### src/rtl/axi_rd_arb_2to1.sv
// Two-client AXI4 read arbiter: round-robin AR issue with a registered
// master AR channel, and in-order R steering from a grant-order FIFO.
module axi_rd_arb_2to1 #(
    parameter int C_M_AXI_ID_WIDTH   = 4,
    parameter int C_M_AXI_ADDR_WIDTH = 64,
    parameter int C_M_AXI_DATA_WIDTH = 512,
    parameter int C_MAX_OUTSTANDING  = 8
) (
    input  logic                          clk,
    input  logic                          rst,

    input  logic                          s00_axi_arvalid,
    output logic                          s00_axi_arready,
    input  logic [C_M_AXI_ADDR_WIDTH-1:0] s00_axi_araddr,
    input  logic [7:0]                    s00_axi_arlen,
    output logic                          s00_axi_rvalid,
    input  logic                          s00_axi_rready,
    output logic [C_M_AXI_DATA_WIDTH-1:0] s00_axi_rdata,
    output logic                          s00_axi_rlast,

    input  logic                          s01_axi_arvalid,
    output logic                          s01_axi_arready,
    input  logic [C_M_AXI_ADDR_WIDTH-1:0] s01_axi_araddr,
    input  logic [7:0]                    s01_axi_arlen,
    output logic                          s01_axi_rvalid,
    input  logic                          s01_axi_rready,
    output logic [C_M_AXI_DATA_WIDTH-1:0] s01_axi_rdata,
    output logic                          s01_axi_rlast,

    output logic                          m_axi_arvalid,
    input  logic                          m_axi_arready,
    output logic [C_M_AXI_ADDR_WIDTH-1:0] m_axi_araddr,
    output logic [1:0]                    m_axi_arburst,
    output logic [7:0]                    m_axi_arlen,
    output logic [2:0]                    m_axi_arsize,
    output logic [C_M_AXI_ID_WIDTH-1:0]   m_axi_arid,
    input  logic                          m_axi_rvalid,
    output logic                          m_axi_rready,
    input  logic [C_M_AXI_DATA_WIDTH-1:0] m_axi_rdata,
    input  logic                          m_axi_rlast,
    input  logic [1:0]                    m_axi_rresp,
    input  logic [C_M_AXI_ID_WIDTH-1:0]   m_axi_rid
);

    localparam int PW = $clog2(C_MAX_OUTSTANDING);
    localparam int CW = PW + 1;

    logic                          arvalid_q, arvalid_d;
    logic [C_M_AXI_ADDR_WIDTH-1:0] araddr_q, araddr_d;
    logic [7:0]                    arlen_q, arlen_d;
    logic                          rr_q, rr_d;
    logic [C_MAX_OUTSTANDING-1:0]  order_q, order_d;
    logic [PW-1:0]                 wr_ptr_q, wr_ptr_d;
    logic [PW-1:0]                 rd_ptr_q, rd_ptr_d;
    logic [CW-1:0]                 count_q, count_d;

    logic slot_free;
    logic accept;
    logic gnt;
    logic head;
    logic has_head;
    logic pop;
    logic unused_inputs;

    assign unused_inputs = ^{m_axi_rresp, m_axi_rid};

    // Grant and R steering; order FIFO bit is 1 when the burst belongs to s01.
    always_comb begin
        slot_free = !arvalid_q || m_axi_arready;
        accept    = !rst && slot_free && (count_q < CW'(C_MAX_OUTSTANDING))
                    && (s00_axi_arvalid || s01_axi_arvalid);
        gnt       = (s00_axi_arvalid && s01_axi_arvalid) ? rr_q : s01_axi_arvalid;

        s00_axi_arready = accept && !gnt;
        s01_axi_arready = accept && gnt;

        has_head = (count_q != '0);
        head     = order_q[rd_ptr_q];

        s00_axi_rvalid = has_head && !head && m_axi_rvalid;
        s01_axi_rvalid = has_head && head && m_axi_rvalid;
        m_axi_rready   = has_head && (head ? s01_axi_rready : s00_axi_rready);
        pop            = m_axi_rvalid && m_axi_rready && m_axi_rlast;
    end

    always_comb begin
        arvalid_d = arvalid_q;
        araddr_d  = araddr_q;
        arlen_d   = arlen_q;
        rr_d      = rr_q;
        order_d   = order_q;
        wr_ptr_d  = wr_ptr_q;
        rd_ptr_d  = rd_ptr_q;
        count_d   = count_q;

        if (accept) begin
            arvalid_d         = 1'b1;
            araddr_d          = gnt ? s01_axi_araddr : s00_axi_araddr;
            arlen_d           = gnt ? s01_axi_arlen : s00_axi_arlen;
            rr_d              = !gnt;
            order_d[wr_ptr_q] = gnt;
            wr_ptr_d          = wr_ptr_q + PW'(1);
        end else if (arvalid_q && m_axi_arready) begin
            arvalid_d = 1'b0;
        end

        if (pop) begin
            rd_ptr_d = rd_ptr_q + PW'(1);
        end

        unique case ({accept, pop})
            2'b10:   count_d = count_q + CW'(1);
            2'b01:   count_d = count_q - CW'(1);
            default: count_d = count_q;
        endcase
    end

    always_ff @(posedge clk or posedge rst) begin
        if (rst) begin
            arvalid_q <= 1'b0;
            araddr_q  <= '0;
            arlen_q   <= '0;
            rr_q      <= 1'b0;
            order_q   <= '0;
            wr_ptr_q  <= '0;
            rd_ptr_q  <= '0;
            count_q   <= '0;
        end else begin
            arvalid_q <= arvalid_d;
            araddr_q  <= araddr_d;
            arlen_q   <= arlen_d;
            rr_q      <= rr_d;
            order_q   <= order_d;
            wr_ptr_q  <= wr_ptr_d;
            rd_ptr_q  <= rd_ptr_d;
            count_q   <= count_d;
        end
    end

    assign m_axi_arvalid = arvalid_q;
    assign m_axi_araddr  = araddr_q;
    assign m_axi_arlen   = arlen_q;
    assign m_axi_arburst = 2'b01;
    assign m_axi_arsize  = 3'($clog2(C_M_AXI_DATA_WIDTH / 8));
    assign m_axi_arid    = '0;

    assign s00_axi_rdata = m_axi_rdata;
    assign s01_axi_rdata = m_axi_rdata;
    assign s00_axi_rlast = m_axi_rlast;
    assign s01_axi_rlast = m_axi_rlast;

endmodule

### config.mk
export PLATFORM = asap7
export DESIGN_NAME = axi_rd_arb_2to1
export DESIGN_NICKNAME = d
export VERILOG_FILES = /design/src/rtl/axi_rd_arb_2to1.sv
export SDC_FILE = /design/constraint.sdc
export NUM_CORES = 1
export LEC_CHECK = 0
export ABC_AREA = 0
export ABC_CLOCK_PERIOD_IN_PS = 1230
export BUFFER_PORTS_ARGS = -buffer_cell BUFx2_ASAP7_75t_R
export CAP_MARGIN = 40
export CORE_AREA = 1 1 60.7 60.9
export CORNER = BC
export CTS_BUF_LIST = BUFx8_ASAP7_75t_R
export DETAILED_ROUTE_END_ITERATION = 10
export DIE_AREA = 0 0 61.7 61.9
export HOLD_SLACK_MARGIN = 10.0
export PLACE_DENSITY = 0.3
export SLEW_MARGIN = 20
export SYNTH_ARGS = -nofsm -noshare
export SYNTH_HDL_FRONTEND = slang
export SYNTH_SLANG_ARGS = --single-unit
export TNS_END_PERCENT = 50
### constraint.sdc
# times in ps, capacitances in fF
create_clock -name clk -period 1230 [get_ports clk]
set_clock_uncertainty 5 [all_clocks]
set_input_delay 61.5 -clock clk [delete_from_list [all_inputs] [get_ports clk]]
set_output_delay 61.5 -clock clk [all_outputs]
set_load 2 [all_outputs]
### asap7_excerpts/config.mk
# Some lines of asap7/config.mk
# The design's config.mk overrides what is set with ?=.
export DONT_USE_CELLS          = *x1p*_ASAP7* *xp*_ASAP7*
export DONT_USE_CELLS          += SDF* ICG*
export PLACE_DENSITY ?= 0.60
export MIN_ROUTING_LAYER       ?= M2
export MIN_CLK_ROUTING_LAYER   ?= M4
export MAX_ROUTING_LAYER       ?= M7
### asap7_excerpts/tech.lef
# Some lines of asap7/lef/asap7_tech_1x_201209.lef
LAYER M1
  TYPE ROUTING ;
  DIRECTION VERTICAL ;
  PITCH 0.036 ;
  WIDTH 0.018 ;
END M1
LAYER M2
  TYPE ROUTING ;
  DIRECTION HORIZONTAL ;
  WIDTH 0.018 ;
  PITCH 0.045 0.036 ;
END M2
LAYER M3
  TYPE ROUTING ;
  DIRECTION VERTICAL ;
  PITCH 0.036 ;
  WIDTH 0.018 ;
END M3
LAYER M4
  TYPE ROUTING ;
  DIRECTION HORIZONTAL ;
  PITCH 0.048 ;
  WIDTH 0.024 ;
END M4
LAYER M5
  TYPE ROUTING ;
  DIRECTION VERTICAL ;
  PITCH 0.048 ;
  WIDTH 0.024 ;
END M5
LAYER M6
  TYPE ROUTING ;
  DIRECTION HORIZONTAL ;
  PITCH 0.064 ;
  WIDTH 0.032 ;
END M6
LAYER M7
  TYPE ROUTING ;
  DIRECTION VERTICAL ;
  PITCH 0.064 ;
  WIDTH 0.032 ;
  TYPE ROUTING ;
  DIRECTION VERTICAL ;
END M7
# Some lines of asap7/lef/asap7sc7p5t_28_R_1x_220121a.lef
SITE asap7sc7p5t
  CLASS CORE ;
  SIZE 0.054 BY 0.270 ;
END asap7sc7p5t
### asap7_excerpts/setRC.tcl
# Some lines of asap7/setRC.tcl
# kohm/um and fF/um, for estimates until the routed wires are extracted.
set_layer_rc -layer M2 -resistance 4.62311E-02 -capacitance 1.84542E-01
set_layer_rc -layer M3 -resistance 3.63251E-02 -capacitance 1.53955E-01
set_layer_rc -layer M4 -resistance 2.03083E-02 -capacitance 1.89434E-01
set_layer_rc -layer M5 -resistance 1.93005E-02 -capacitance 1.71593E-01
set_layer_rc -layer M6 -resistance 1.18619E-02 -capacitance 1.76146E-01
set_layer_rc -layer M7 -resistance 1.25311E-02 -capacitance 1.47030E-01
set_wire_rc -signal -resistance 3.23151E-02 -capacitance 1.73323E-01
set_wire_rc -clock -resistance 5.13971E-02 -capacitance 1.44549E-01
### asap7_excerpts/cells.lib
/* Excerpt of the cell library that the flow read, with its values unchanged. Cells: for some kinds
   of gate, the type with the most instances after synthesis of the first run. It also covers part
   of the worst setup path after layout of the first run. Some of that path's arcs have their delay
   table, with only the index points near the path's slews and loads. Where several tables fit an
   arc's edges, the slowest sets its delay; tables that set no delay on this path are left out. The
   other tables are samples, cut to their first index points. Units and nominal conditions, the same
   in each file, are given once. Other cells, attributes and tables are omitted. */
/* asap7/lib/NLDM/asap7sc7p5t_INVBUF_RVT_FF_nldm_220122.lib.gz */
library (asap7sc7p5t_INVBUF_RVT_FF_nldm_211120) {
  delay_model : table_lookup;
  capacitive_load_unit (1,ff);
  leakage_power_unit : "1pW";
  time_unit : "1ps";
  voltage_unit : "1V";
  nom_temperature : 0;
  nom_voltage : 0.77;
  operating_conditions (PVT_0P77V_0C) {
    process : 1;
    temperature : 0;
    voltage : 0.77;
  }
  lu_table_template (delay_template_7x7_x1) {
    variable_1 : input_net_transition;
    variable_2 : total_output_net_capacitance;
  }
  power_lut_template (power_template_7x7_x1) {
    variable_1 : input_transition_time;
    variable_2 : total_output_net_capacitance;
  }
  cell (BUFx2_ASAP7_75t_R) {
    area : 0.0729;
    leakage_power () {
      value : 86.9786;
    }
    pin (Y) {
      direction : output;
      function : "A";
      max_capacitance : 92.16;
      timing () {
        related_pin : "A";
        timing_sense : positive_unate;
        timing_type : combinational;
        cell_fall (delay_template_7x7_x1) {
          index_1 ("10, 20");
          index_2 ("1.44, 2.88, 5.76");
          values ( \
            "15.033, 17.2451, 21.0313", \
            "18.1586, 20.3794, 24.1683" \
          );
        }
      }
      internal_power () {
        related_pin : "A";
        rise_power (power_template_7x7_x1) {
          index_1 ("5, 10, 20");
          index_2 ("1.44, 2.88");
          values ( \
            "0.225307, 0.235589", \
            "0.218563, 0.227516", \
            "0.212837, 0.219092" \
          );
        }
      }
    }
    pin (A) {
      direction : input;
      capacitance : 0.577042;
    }
  }
  cell (BUFx3_ASAP7_75t_R) {
    area : 0.08748;
    pin (Y) {
      direction : output;
      function : "A";
      max_capacitance : 92.16;
      timing () {
        related_pin : "A";
        timing_sense : positive_unate;
        timing_type : combinational;
        cell_fall (delay_template_7x7_x1) {
          index_1 ("40, 80, 160");
          index_2 ("11.52, 23.04, 46.08");
          values ( \
            "30.9357, 40.0614, 57.9568", \
            "37.8172, 47.0131, 64.9496", \
            "47.4446, 56.6964, 74.5096" \
          );
        }
      }
    }
    pin (A) {
      direction : input;
      capacitance : 0.693513;
    }
  }
  cell (INVx1_ASAP7_75t_R) {
    area : 0.04374;
    leakage_power () {
      value : 32.6162;
    }
    pin (Y) {
      direction : output;
      function : "!A";
      max_capacitance : 46.08;
    }
    pin (A) {
      direction : input;
      capacitance : 0.683716;
    }
  }
}
/* asap7/lib/NLDM/asap7sc7p5t_OA_RVT_FF_nldm_211120.lib.gz */
library (asap7sc7p5t_OA_RVT_FF_nldm_211120) {
  lu_table_template (delay_template_7x7_x1) {
    variable_1 : input_net_transition;
    variable_2 : total_output_net_capacitance;
  }
  cell (OA211x2_ASAP7_75t_R) {
    area : 0.11664;
    pin (Y) {
      direction : output;
      function : "(A1 * B * C) + (A2 * B * C)";
      max_capacitance : 92.16;
      timing () {
        related_pin : "C";
        timing_sense : positive_unate;
        timing_type : combinational;
        when : "(A1 * A2 * B)";
        cell_fall (delay_template_7x7_x1) {
          index_1 ("20, 40");
          index_2 ("1.44, 2.88");
          values ( \
            "31.9513, 34.8739", \
            "39.046, 41.9706" \
          );
        }
      }
    }
    pin (A1) {
      direction : input;
      capacitance : 0.541166;
    }
    pin (A2) {
      direction : input;
      capacitance : 0.570419;
    }
    pin (B) {
      direction : input;
      capacitance : 0.437017;
    }
    pin (C) {
      direction : input;
      capacitance : 0.447261;
    }
  }
}
/* asap7/lib/NLDM/asap7sc7p5t_SIMPLE_RVT_FF_nldm_211120.lib.gz */
library (asap7sc7p5t_SIMPLE_RVT_FF_nldm_250407) {
  lu_table_template (delay_template_7x7) {
    variable_1 : input_net_transition;
    variable_2 : total_output_net_capacitance;
  }
  cell (AND2x2_ASAP7_75t_R) {
    area : 0.08748;
    pin (Y) {
      direction : output;
      function : "(A * B)";
      max_capacitance : 92.16;
      timing () {
        related_pin : "A";
        timing_sense : positive_unate;
        timing_type : combinational;
        cell_fall (delay_template_7x7) {
          index_1 ("80, 160");
          index_2 ("1.44, 2.88");
          values ( \
            "32.54, 35.0937", \
            "43.3031, 46.1448" \
          );
        }
      }
    }
    pin (A) {
      direction : input;
      capacitance : 0.565527;
    }
    pin (B) {
      direction : input;
      capacitance : 0.577011;
    }
  }
  cell (NAND2x1_ASAP7_75t_R) {
    area : 0.08748;
    cell_leakage_power : 73.0228;
    leakage_power () {
      value : 73.0228;
    }
    pin (Y) {
      direction : output;
      function : "(!A) + (!B)";
      max_capacitance : 46.08;
    }
    pin (A) {
      direction : input;
      capacitance : 1.07898;
    }
    pin (B) {
      direction : input;
      capacitance : 1.08055;
    }
  }
}
/* asap7/lib/NLDM/asap7sc7p5t_SEQ_RVT_FF_nldm_220123.lib */
library (asap7sc7p5t_SEQ_RVT_FF_nldm_220123) {
  lu_table_template (delay_template_7x7) {
    variable_1 : input_net_transition;
    variable_2 : total_output_net_capacitance;
  }
  power_lut_template (passive_power_template_7x1) {
    variable_1 : input_transition_time;
  }
  cell (DFFASRHQNx1_ASAP7_75t_R) {
    area : 0.37908;
    leakage_power () {
      value : 190.671;
    }
    pin (QN) {
      direction : output;
      function : "IQN";
      max_capacitance : 46.08;
      timing () {
        related_pin : "CLK";
        timing_sense : non_unate;
        timing_type : rising_edge;
        cell_fall (delay_template_7x7) {
          index_1 ("10, 20");
          index_2 ("1.44, 2.88, 5.76");
          values ( \
            "41.9779, 48.2945, 57.9249", \
            "44.7739, 51.0991, 60.73" \
          );
        }
      }
    }
    pin (CLK) {
      direction : input;
      capacitance : 0.503152;
      internal_power () {
        when : "(!D * !RESETN * !SETN * !QN)";
        rise_power (passive_power_template_7x1) {
          index_1 ("5, 10, 20");
          values ( \
            "0.3345, 0.32966, 0.324972" \
          );
        }
      }
    }
    pin (D) {
      direction : input;
      capacitance : 0.623429;
    }
    pin (RESETN) {
      direction : input;
      capacitance : 0.802909;
    }
    pin (SETN) {
      direction : input;
      capacitance : 1.16446;
    }
    ff (IQN,IQNN) {
      clear : "!SETN";
      clocked_on : "CLK";
      next_state : "!D";
      preset : "!RESETN";
    }
  }
}
# Word-level counts from Yosys, hierarchy flattened
# Cells that the tools add are included.
[op_classes]
n_lt_le_gt_ge = 4
n_mux = 12
reduce_logical = 24
eq_ne = 2
addsub = 4
[op_table]
columns = ["operator", "n"]
rows = [
  ["64-bit 2-to-1 mux", 1],
  ["1-bit logical AND", 15],
  ["8-bit bitwise mux", 1],
  ["3-bit by 4-bit < comparator with 1-bit output, second input constant", 2],
  ["8-bit 2-to-1 mux", 1],
  ["4-bit one-hot mux with 2 select lines", 1],
  ["3-bit by 1-bit adder with 3-bit output, second input constant", 2],
  ["1-bit 2-to-1 mux", 6],
  ["4-bit by 1-bit adder with 4-bit output, second input constant", 1],
  ["1-bit logical NOT", 4],
  ["4-bit < comparator, second input constant", 1],
  ["2-bit nonzero test", 2],
  ["4-bit nonzero test", 1],
  ["4-bit by 1-bit subtractor with 4-bit output, second input constant", 1],
  ["1-bit binary-select mux with 3-bit select", 1],
  ["1-bit demux with 3-bit select", 1],
  ["3-bit by 1-bit greater-or-equal comparator with 1-bit output, second input constant", 1],
  ["2-bit by 1-bit equality test with 1-bit output, second input constant", 1],
  ["2-bit equality test, second input constant", 1],
  ["1-bit logical OR", 2],
]
[totals]
inputBits = 671
out_inout_bits = 1113
elab_cells = 54
regBits = 92

# Logic depth before layout (Yosys ltp)
# Gate-level depths: netlist of the first run.
[logic_depth]
word_depth = 8
ltp_mapped = 12
depth_no_buf = 11

# Least setup slack after synthesis of the first run
# No wires, ideal clock.
[synth_timing]
path_type = "input -> register"
startpoint = "input port rst"
endpoint = "register count_q[2]"
arrival_time_ps = 479.8
setup_time_ps = 15.3
n_path_buf = 1
t_required_ps = 1209.7
cell_stages = 11
path_slack_ps = 729.9
cell_sequence = "INVx1 > OA211x2 > OA21x2 > BUFx3 > AO21x1 > INVx1 > FAx1 > INVx1 > AND4x2 > AO21x1 > XNOR2x1"
[synth_between]
elab_chain_cells = 6
elab_cells_between_ends = 8
cone_classes = "eq/ne (2); mux (1); reduce/logical (5)"
[synth_rtl]
columns = ["element", "line", "text"]
rows = [
  ["start: declaration", "10", "input logic rst,"],
  ["1-bit logical NOT (no source line) *", "--", ""],
  ["1-bit logical AND * (2 in series)", "70", "accept = !rst && slot_free && (count_q < CW'(C_MAX_OUTSTANDING))"],
  ["1-bit logical AND *", "71", "&& (s00_axi_arvalid || s01_axi_arvalid);"],
  ["2-bit by 1-bit equality test with 1-bit output or 2-bit equality test (tied branches)", "111", "unique case ({accept, pop})"],
  ["4-bit one-hot mux with 2 select lines or 2-bit nonzero test (tied branches)", "--", ""],
  ["end signal: assignment", "136", "count_q <= count_d;"],
  ["end: declaration", "55", "logic [CW-1:0] count_q, count_d;"],
]
# Mark *: on every way between the ends. The rest lies on a longest branch, timed or not.
# A chain may end at the register's enable or synchronous reset.

# Final worst setup path of the first run
[layout_timing]
startpoint = "register count_q[3]"
endpoint = "output port s01_axi_arready"
[layout_between]
elab_chain_cells = 4
[layout_rtl]
columns = ["element", "line", "text"]
rows = [
  ["4-bit < comparator", "70", ""],
  ["1-bit logical AND", "70", ""],
  ["1-bit logical AND", "71", ""],
  ["1-bit logical AND", "75", "s01_axi_arready = accept && gnt;"],
  ["end: declaration", "22", "output logic s01_axi_arready,"],
]
# Every way passes these cells.

# Use of the excerpt's cells after synthesis of the first run
[synth_cell_usage]
columns = ["lib_cell", "n", "total_area_um2"]
rows = [
  ["BUFx2", 1068, 77.857],
  ["INVx1", 160, 6.998],
  ["DFFASRHQNx1", 92, 34.875],
  ["NAND2x1", 84, 7.348],
  ["OA211x2", 77, 8.981],
  ["AND2x2", 4, 0.350],
  ["BUFx3", 1, 0.087],
  ["types not in the excerpt (23)", 137, 15.499],
  ["all cells", 1623, 151.996],
]

# Slew, load and delay along the final worst setup path of the first run
# Extracted parasitics: loads include the wires, and delays are computed at the effective capacitance, not at the whole load.
[layout_launch]
path_type = "register -> output"
launch_clk_at_ps = 65.1
[layout_path_arcs]
columns = ["lib_cell", "pins", "edge_in_out", "wire_delay_in_ps", "in_slew_ps", "fanout", "output_load_fF", "arc_delay_ps", "t_out_ps"]
rows = [
  ["DFFASRHQNx1", "CLK to QN", "rise to fall", 0.0, 17.8, 3, 3.53, 52.4, 117.5],
  ["OA211x2", "C to Y", "fall to fall", 0.4, 31.0, 2, 2.15, 37.3, 155.2],
  ["OA21x2", "B to Y", "fall to fall", 0.1, 13.2, 39, 35.01, 36.3, 191.6],
  ["BUFx3", "A to Y", "fall to fall", 14.6, 113.7, 46, 44.75, 54.5, 260.7],
  ["AND2x2", "A to Y", "fall to fall", 14.8, 99.9, 2, 1.94, 36.1, 311.6],
  ["BUFx2", "A to Y", "fall to fall", 0.1, 11.3, 1, 4.02, 18.3, 330.0],
]
[layout_path_end]
arrival_time_ps = 331.9
t_required_ps = 1163.5
path_slack_ps = 831.6

==> flow_summary_export.csv, run 1 <==
group,metric,value,unit
run_status,outcome,"finished, final reports clean",
detailed_routing,via_per_inst,6.11,
sta,period_share,32.4,%
clock_network,clkSinkCount,92,
synthesis,yosysWarnings,1,
floorplanning,ios,1784,
floorplanning,initial_utilization,4.27,%
clock_network,clk_latency,65,ps
floorplanning,die_y,61.9,µm
clock_network,cts_buffers,13,
worst_hold_path,hold_start,"s01_axi_araddr[32]",
sta,rsz0062_at_grt,"no",
clock_network,clock_path_buffers,3,
sta,slew_headroom,44.0,%
power,p_leak,59.3,nW
worst_setup_path,cp_data_required_time,1164,ps
worst_setup_path,end_kind,"output pin",
detailed_routing,wl_per_cell,13.2,µm
power,p_per_area,4990,nW/µm²
worst_setup_path,r2r-start,"count_q[3]",
worst_setup_path,crit_family,"compound AO/OA/AOI/OAI gates",
worst_setup_path,crit_start,"count_q[3]",
sta,slew_violations,0,
sta,timing.fmax,2.51,GHz
synthesis,ys_ff_latch,92,
synthesis,seq_area_frac_synth,22.9,%
placed_design,dp_hpwl,20900,µm
detailed_routing,drc,0,
worst_setup_path,critPathMaxFanout,46,
sta,post-route-min-period,398,ps
finish,drive_gt1_share,45.9,%
finish,diodes,0,
flow_run,maxCapViolCount,0,
finish,fin_area,127,µm²
clock_network,cts_tree,"done",
finish,finalNetCount,1701,
power,irDropWorstVdd,0.997,mV
detailed_routing,antenna_left,0,
finish,finalNonFillerCells,1696,
global_route,grt-ovfl-total,0,
floorplanning,die_area,3820,µm²
sta,fin_setup_tns,0,ps
synthesis,avgSynthCellArea,0.0937,µm²
global_route,grt_max_degree,47,
placed_design,dp_cells,1559,
detailed_routing,firstDrtPassIters,4,
global_route,grt_pass1_vias,8960,
global_route,grt.total_usage,6.72,%
worst_setup_path,startpoint_type,"flop",
synthesis,yosysUniqueCellTypes,30,
worst_setup_path,crit_chain,"OA211x2 -> OA21x2 -> BUFx3 -> AND2x2 -> BUFx2",
detailed_routing,first_iter_violations,207,
placed_design,gp_congestion,0.544,
worst_setup_path,worstPathArrival,332,ps
detailed_routing,vias,10400,
worst_setup_path,critical_path_buf_inv_count,2,
placed_design,dpl_cell_area,116,µm²
sta,setup_viol,0,
detailed_routing,wl,22300,µm
power,p_total,0.635,mW
placed_design,io_buffers,232,
worst_setup_path,crit_slowest_cell,"BUFx3",
global_route,grt_pass1_wl,24200,µm
worst_hold_path,hp-class,"in2reg",
finish,syn2layout_area_growth,-16.2,%
worst_setup_path,critPathKind,"reg2out",
clock_network,clk_pin_slew,18,ps
synthesis,netlist_instances,1623,
clock_network,cts_max_level,3,
worst_setup_path,cpPeakStageDelay,55,ps
sta,worstMarginPinSlew,179,ps
floorplanning,die_w,61.7,µm
clock_network,root_buffer,"BUFx8",
synthesis,synth_area,152,µm²
sta,hold_viol_final,0,
floorplanning,row_count,221,
floorplanning,coreArea,3560,µm²
## repair_timing
item                                   CTS  global route
hold buffers                           119             0
endpoints found under the hold margin   78             0
setup buffers                            0             0
gates resized for setup                  0             0
## power by group
part | internal, mW | switching [mW] | total (mW)
sequential | 0.197 | 0.0489 | 0.246
combinational | 0.134 | 0.151 | 0.284
clock | 0.0497 | 0.0559 | 0.106
## final timing paths
kind | cells past startpoint | endpoint | slack [ps]
setup / recovery | 5 | s01_axi_arready | 832
hold / removal | 4 | m_axi_araddr[32] | 21
setup reg to reg | 10 | count_q[2] | 872
hold reg to reg | 1 | m_axi_araddr[38] | 34
max in group asynchronous | 6 | m_axi_araddr[50] | 1094
min in group asynchronous | 5 | m_axi_araddr[8] | 34
## tightest hold or removal path: cells and delay by family
| family | cells | cell delay (ps) |
|---|---|---|
| buf+inv | 2 | 17 |
| compound gates | 2 | 24 |
## per-stage QoR
stage | hold WS (ps) | util, % | setup slack (ps)
finish | 20.8 | 3.58 | 832
global route | 10.8 | 3.58 | 801
CTS | 10.1 | 3.57 | 804
detailed placement | 34.3 | 3.25 | 820
global placement | 34.3 | 3.24 | 820
floorplan | 33.0 | - | 730
## metal layers
layer	GRT usage, %	vias up	wire length (µm)
M1	-	2625	-
M2	3.13	3991	1930
M3	3.18	1144	2490
M4	13.8	1928	8140
M5	14.7	511	8270
M6	3.19	156	1140
M7	0.822	-	339
## logic make-up after synthesis
group | count (synthesis) | synth area share (%)
adders and majority gates | 1 | 0.134
and+or+nand+nor | 121 | 7.30
xor gates and xnor gates | 7 | 0.767
other | 2 | 0.0576
buffers and inverters | 1230 | 56.0
DFF | 92 | 22.9
AOI/OAI and AO/OA | 170 | 12.8
## flip-flops by register name, indices dropped and copies added, names as in the netlist
register       count
m_axi_arlen        8
m_axi_araddr      64
rr_q               1
order_q            8
count_q            4
m_axi_arvalid      1
rd_ptr_q           3
wr_ptr_q           3
## cells in the mapped netlist (all sizes together)
cell	number	area share, %
INV	160	4.6
AO21	11	0.63
AND3	9	0.53
XNOR2	7	0.77
DFFASRHQN	92	23
OR3	4	0.27
TIELO	1	0.029
NOR2	7	0.40
BUF	1070	51
AND2	4	0.23
AOI21	76	5.8
NAND2	85	4.9
NOR3	2	0.21
OR5	1	0.077
OA211	77	5.9
OAI21	4	0.31
OR4	1	0.067
OA21	2	0.13
TIEHI	1	0.029
FA	1	0.13
AND4	7	0.48
NAND3	1	0.11
## final cells by class
cell class / instances / area [µm²]
repair buffers: 362 / 27.1
clock inverters: 4 / 0.292
clock buffers: 13 / 2.27
fillers: 12400 / 3430
multi-input cells: 299 / 32.0
inverters: 160 / 7.03
tie cells: 101 / 4.42
flip-flops and latches: 92 / 34.9
well taps: 665 / 19.4
## placed cells by master (no fill, tap or decap), types with 4 or more instances in the layout
cell type,instances
XNOR2x2,4
AND4x1,6
AND3x1,8
AOI21x1,76
NAND2x1,84
BUFx2,351
INVx1,159
BUFx8,13
AO21x1,10
OAI21x1,4
NOR2x1,7
BUFx3,8
OA211x2,77
TIEHIx1,95
AND2x2,4
DFFASRHQNx1,92
TIELOx1,6
No activity file was read; power rests on OpenSTA's default activity.
==> run 2, diff against run 1 <==
- ABC_CLOCK_PERIOD_IN_PS: 1230 -> 360
- CORE_AREA: 1 1 60.7 60.9 -> 1 1 59.1 59.3
- DIE_AREA: 0 0 61.7 61.9 -> 0 0 60.1 60.3
- clock period: 1230 -> 360 ps (I/O delays scaled with it)
==> run 2 against run 1 <==
Via count increased by 17%. Total power increased to 3.9 times the previous value. Combinational power increased to 4.5 times the previous value. Non-clock buffer count increased by 391. Routed wire length decreased by 3.0%. Clock power increased to 3.4 times the previous value. Global-route usage increased by 0.12 points. Flip-flop and latch count unchanged. Critical path depth increased by 3. Final cell count increased by 22%. Sequential share of layout area decreased by 5.0 points.
==> flow_summary_export.csv, run 2 (same netlist as run 1, synthesis figures left out) <==
group,metric,value,unit
placed_design,dp_hpwl,20100,µm
power,p_total,2.47,mW
worst_hold_path,hp-class,"in2reg",
worst_hold_path,whs_path_depth,6,
clock_network,cts_hold_buf,317,
floorplanning,row_count,215,
finish,largest_reg_flops,64,
worst_setup_path,cp_data_required_time,406,ps
detailed_routing,dr.max_layer_used,"M7",
worst_setup_path,r2r-start,"count_q[3]",
floorplanning,coreArea,3370,µm²
detailed_routing,wl_m2,2440,µm
floorplanning,die_area,3620,µm²
worst_setup_path,critPathMaxFanout,19,
global_route,grt_pass1_vias,10100,
sta,rsz0062_at_grt,"no",
global_route,grt.total_usage,6.83,%
worst_setup_path,rr_endpoint,"m_axi_araddr[21]",
placed_design,gp_congestion,0.557,
finish,final_common_cell,"BUFx2",
worst_setup_path,end_kind,"flop",
sta,timing.fmax,3.12,GHz
detailed_routing,wl_m3,2660,µm
global_route,grt_max_degree,40,
floorplanning,die_w,60.1,µm
detailed_routing,vias,12100,
finish,mostFrequentLayoutCells,"BUFx2 (724), INVx1 (160), TIEHIx1 (95)",
run_status,outcome,"finished, final reports clean",
finish,syn2layout_area_growth,2.29,%
placed_design,dp_cells,1560,
sta,slew_headroom,61.6,%
clock_network,cts_tree,"done",
floorplanning,ios,1784,
clock_network,cts_buffers,13,
worst_setup_path,r2r_setup_slack,39,ps
finish,diodes,0,
detailed_routing,detailroute.wirelength.m4,7330,µm
finish,nFillCells,12100,
power,p_per_area,15900,nW/µm²
sta,hold_viol_final,0,
worst_setup_path,critPathKind,"reg2reg",
detailed_routing,wl_per_cell,10.5,µm
detailed_routing,via_per_inst,5.84,
sta,post-route-min-period,321,ps
finish,drive_gt1_share,60.7,%
detailed_routing,antenna_left,0,
worst_setup_path,startpoint_type,"flop",
clock_network,post-cts-setup-buffers,0,
clock_network,clk_pin_slew,17,ps
placed_design,io_buffers,232,
detailed_routing,drc,0,
power,p_leak,79.7,nW
clock_network,clock_path_buffers,3,
worst_hold_path,hold-path-endpoint,"m_axi_araddr[52]",
sta,fin_setup_tns,0,ps
sta,period_share,89.2,%
floorplanning,die_y,60.3,µm
worst_setup_path,reg2reg_depth,8,
power,irDropWorstVdd,2.32,mV
finish,fin_area,155,µm²
global_route,grt_pass1_wl,23500,µm
clock_network,clkSinkCount,92,
flow_run,maxCapViolCount,0,
sta,whs,11.4,ps
clock_network,clk_latency,65,ps
placed_design,dpl_cell_area,117,µm²
sta,worstMarginPinSlew,123,ps
floorplanning,initial_utilization,4.51,%
clock_network,cts_max_level,3,
clock_network,ctsResizeCount,0,
sta,setup_viol,0,
clock_network,root_buffer,"BUFx8",
worst_hold_path,hold_start,"s01_axi_araddr[52]",
detailed_routing,wl,21600,µm
finish,finalNetCount,2092,
worst_setup_path,worstPathArrival,367,ps
finish,finalNonFillerCells,2068,
detailed_routing,first_iter_violations,203,
global_route,grt-ovfl-total,0,
sta,slew_violations,0,
detailed_routing,firstDrtPassIters,4,
[run 2: per-layer routing]
| metal | up-vias | global-route usage [%] |
|---|---|---|
| M2 | 4897 | 3.82 |
| M4 | 1919 | 13.5 |
| M1 | 3404 | - |
| M3 | 1136 | 3.33 |
| M5 | 533 | 13.9 |
| M6 | 185 | 3.51 |
| M7 | - | 1.71 |
[run 2: worst max path at each step]
stage | cells after the start | from | to
floorplan | 11 | rst | count_q[2]
global placement | 8 | rst | m_axi_arlen[0]
detailed placement | 8 | rst | m_axi_arlen[0]
CTS | 5 | count_q[3] | s00_axi_arready
global route | 8 | count_q[3] | m_axi_araddr[23]
finish | 8 | count_q[3] | m_axi_araddr[21]
[run 2: worst max-delay path, cell delays in order (launching register included)]
cell         delay (ps)
DFFASRHQNx1          51
OA211x2              37
OA21x2               30
BUFx6f               29
BUFx3                35
OA211x2              37
BUFx2                15
AOI21x1               8
BUFx2                16
[run 2: layout make-up]
cell class / instances / area [µm²] / share of cell area (%)
multi-input combinational: 299 / 32.0 / 20.6
inverter: 160 / 7.03 / 4.52
tap: 647 / 18.9 / 12.1
sequential: 92 / 34.9 / 22.4
timing repair buffer: 753 / 55.8 / 35.9
clock buffer: 14 / 2.45 / 1.58
clock inverter: 2 / 0.102 / 0.0656
tie: 101 / 4.42 / 2.84
[run 2: per-stage QoR]
step	utilization, %	setup WS [ps]
6_report	4.61	39.0
2_1_floorplan	-	17.7
3_5_place_dp	3.47	60.6
3_3_place_gp	3.47	61.1
4_1_cts	4.24	42.6
5_1_grt	4.61	21.0
[run 2: report_power, final]
part | internal, mW | total, mW | switching, mW
Clock | 0.178 | 0.360 | 0.181
Sequential | 0.670 | 0.842 | 0.172
Combinational | 0.678 | 1.27 | 0.587
Total | 1.53 | 2.47 | 0.940
==> run 3, diff against run 2 <==
- RECOVER_POWER: default -> 100
==> run 3 against run 2 <==
First-iteration DRC count decreased by 6.9%. Combinational power about the same. Utilization about the same. Sequential power about the same. Highest routed layer unchanged. Sequential share of layout area increased by 0.061 points. Final cell count unchanged.
==> flow_summary_export.csv, run 3 (same netlist as run 1, synthesis figures left out) <==
group,metric,value,unit
run_status,outcome,"finished, final reports clean",
finish,largest_reg_flops,64,
worst_setup_path,critical_path_buf_inv_count,4,
clock_network,cts_tree,"done",
sta,fin_setup_tns,0,ps
detailed_routing,via_per_inst,5.83,
floorplanning,die_w,60.1,µm
finish,mostFrequentLayoutCells,"BUFx2 (737), INVx1 (161), TIEHIx1 (95)",
floorplanning,ios,1784,
finish,finalNetCount,2092,
detailed_routing,vias,12100,
clock_network,post-cts-setup-buffers,0,
sta,setup_viol,0,
worst_setup_path,cpMostUsedCell,"BUFx2",
worst_setup_path,cp_data_required_time,406,ps
clock_network,clkSinkCount,92,
clock_network,clk_latency,65,ps
sta,slew_violations,0,
sta,hold_viol_final,0,
power,irDropWorstVdd,2.30,mV
detailed_routing,wl_per_cell,10.5,µm
finish,final_common_cell,"BUFx2",
power,p_leak,79.0,nW
worst_setup_path,crit_family,"compound AO/OA/AOI/OAI gates",
sta,slew_headroom,53.1,%
clock_network,clock_path_buffers,3,
flow_run,maxCapViolCount,0,
sta,period_share,90.0,%
placed_design,dp_hpwl,20100,µm
clock_network,clk_pin_slew,18,ps
sta,timing.fmax,3.09,GHz
finish,diodes,0,
detailed_routing,drc,0,
worst_setup_path,startpoint_type,"flop",
finish,nFillCells,12100,
global_route,grt_pass1_wl,23500,µm
global_route,grt_max_degree,40,
clock_network,root_buffer,"BUFx8",
worst_setup_path,end_kind,"flop",
detailed_routing,wl,21600,µm
clock_network,cts_buffers,13,
floorplanning,initial_utilization,4.51,%
finish,finalNonFillerCells,2068,
worst_setup_path,critPathKind,"reg2reg",
sta,worstMarginPinSlew,150,ps
floorplanning,die_y,60.3,µm
power,p_per_area,15900,nW/µm²
global_route,grt-ovfl-total,0,
global_route,grt_pass1_vias,10100,
placed_design,dp_cells,1560,
sta,rsz0062_at_grt,"no",
detailed_routing,antenna_left,0,
finish,syn2layout_area_growth,2.01,%
detailed_routing,first_iter_violations,189,
worst_setup_path,worstPathArrival,370,ps
finish,drive_gt1_share,60.4,%
global_route,grt.total_usage,6.83,%
floorplanning,coreArea,3370,µm²
worst_setup_path,critPathMaxFanout,19,
worst_setup_path,r2r_setup_slack,36,ps
floorplanning,die_area,3620,µm²
placed_design,gp_congestion,0.557,
sta,post-route-min-period,324,ps
worst_setup_path,cpPeakStageDelay,51,ps
detailed_routing,firstDrtPassIters,4,
floorplanning,row_count,215,
placed_design,io_buffers,232,
worst_setup_path,crit_chain,"OA211x2 -> OA21x2 -> BUFx6f -> BUFx2 -> OA211x2 -> BUFx2 -> AOI21x1 -> BUFx2",
worst_hold_path,hp-class,"in2reg",
worst_setup_path,crit_slowest_cell,"DFFASRHQNx1",
clock_network,cts_max_level,3,
## run 3: cell types whose count changed in the layout (fill, tap and decap cells not counted)
| cell | previous run | this run |
|---|---|---|
| BUFx2 | 724 | 737 |
| BUFx3 | 21 | 10 |
| BUFx6f | 8 | 6 |
| AND3x1 | 8 | 9 |
| AND3x2 | 1 | 0 |
| INVx1 | 160 | 161 |
| INVx3 | 1 | 0 |
| NAND2x1 | 84 | 85 |
| NAND2x2 | 1 | 0 |
| OR3x1 | 2 | 3 |
| OR3x2 | 1 | 0 |
## run 3: report_power, final
part	total, mW	internal, mW	leakage (nW)	switching, mW
registers	0.842	0.670	11.3	0.172
logic	1.26	0.673	65.5	0.585
clock network	0.360	0.178	2.18	0.181
## run 3: area by class of cell
cell class	count	area (µm²)	area share [%]
Clock inverter	2	0.102	0.0658
Tap cell	647	18.9	12.2
Multi-Input combinational cell	299	31.9	20.6
Inverter	160	7.00	4.51
Timing Repair Buffer	753	55.5	35.8
Tie cell	101	4.42	2.85
Sequential cell	92	34.9	22.5
Clock buffer	14	2.45	1.58
## run 3: final timing paths
kind / from / to / cells after the start
worst max register to register: count_q[3] / m_axi_araddr[21] / 8
worst max-delay path: count_q[3] / m_axi_araddr[21] / 8
max in group asynchronous: rst / m_axi_araddr[51] / 7
worst min-delay path: s01_axi_araddr[52] / m_axi_araddr[52] / 6
min in group asynchronous: rst / m_axi_arlen[1] / 5
worst min register to register: count_q[3] / count_q[3] / 1
## run 3: routing by layer
| metal | GRT usage (%) | up-vias | wire (µm) |
|---|---|---|---|
| M2 | 3.82 | 4886 | 2440 |
| M5 | 13.9 | 531 | 7340 |
| M4 | 13.5 | 1937 | 7340 |
| M6 | 3.51 | 185 | 1210 |
| M1 | - | 3404 | - |
| M3 | 3.33 | 1110 | 2660 |
| M7 | 1.71 | - | 649 |
## run 3: tightest hold or removal path, cell delays in order
cell,delay [ps]
BUFx2,12
INVx1,8
OA211x2,20
BUFx2,12
AOI21x1,5
BUFx2,12
## run 3: timing repair
action                                 4_1_cts  5_1_grt
hold buffers                               317      175
resized for setup                            0        0
endpoints found under the hold margin      150       84
## run 3: stage by stage
stage                     setup WS (ps)  instance area [µm²]  hold slack (ps)  power, mW  util (%)
after floorplan                    17.7                  156             8.66       1.82         -
after global placement             61.1                  117             23.0       1.82      3.47
after detailed placement           60.6                  117             22.7       1.82      3.47
after CTS                          42.6                  143            -32.9       2.44      4.24
after global routing               12.7                  155             10.0       2.59      4.60
final                              35.9                  155             11.4       2.46      4.60
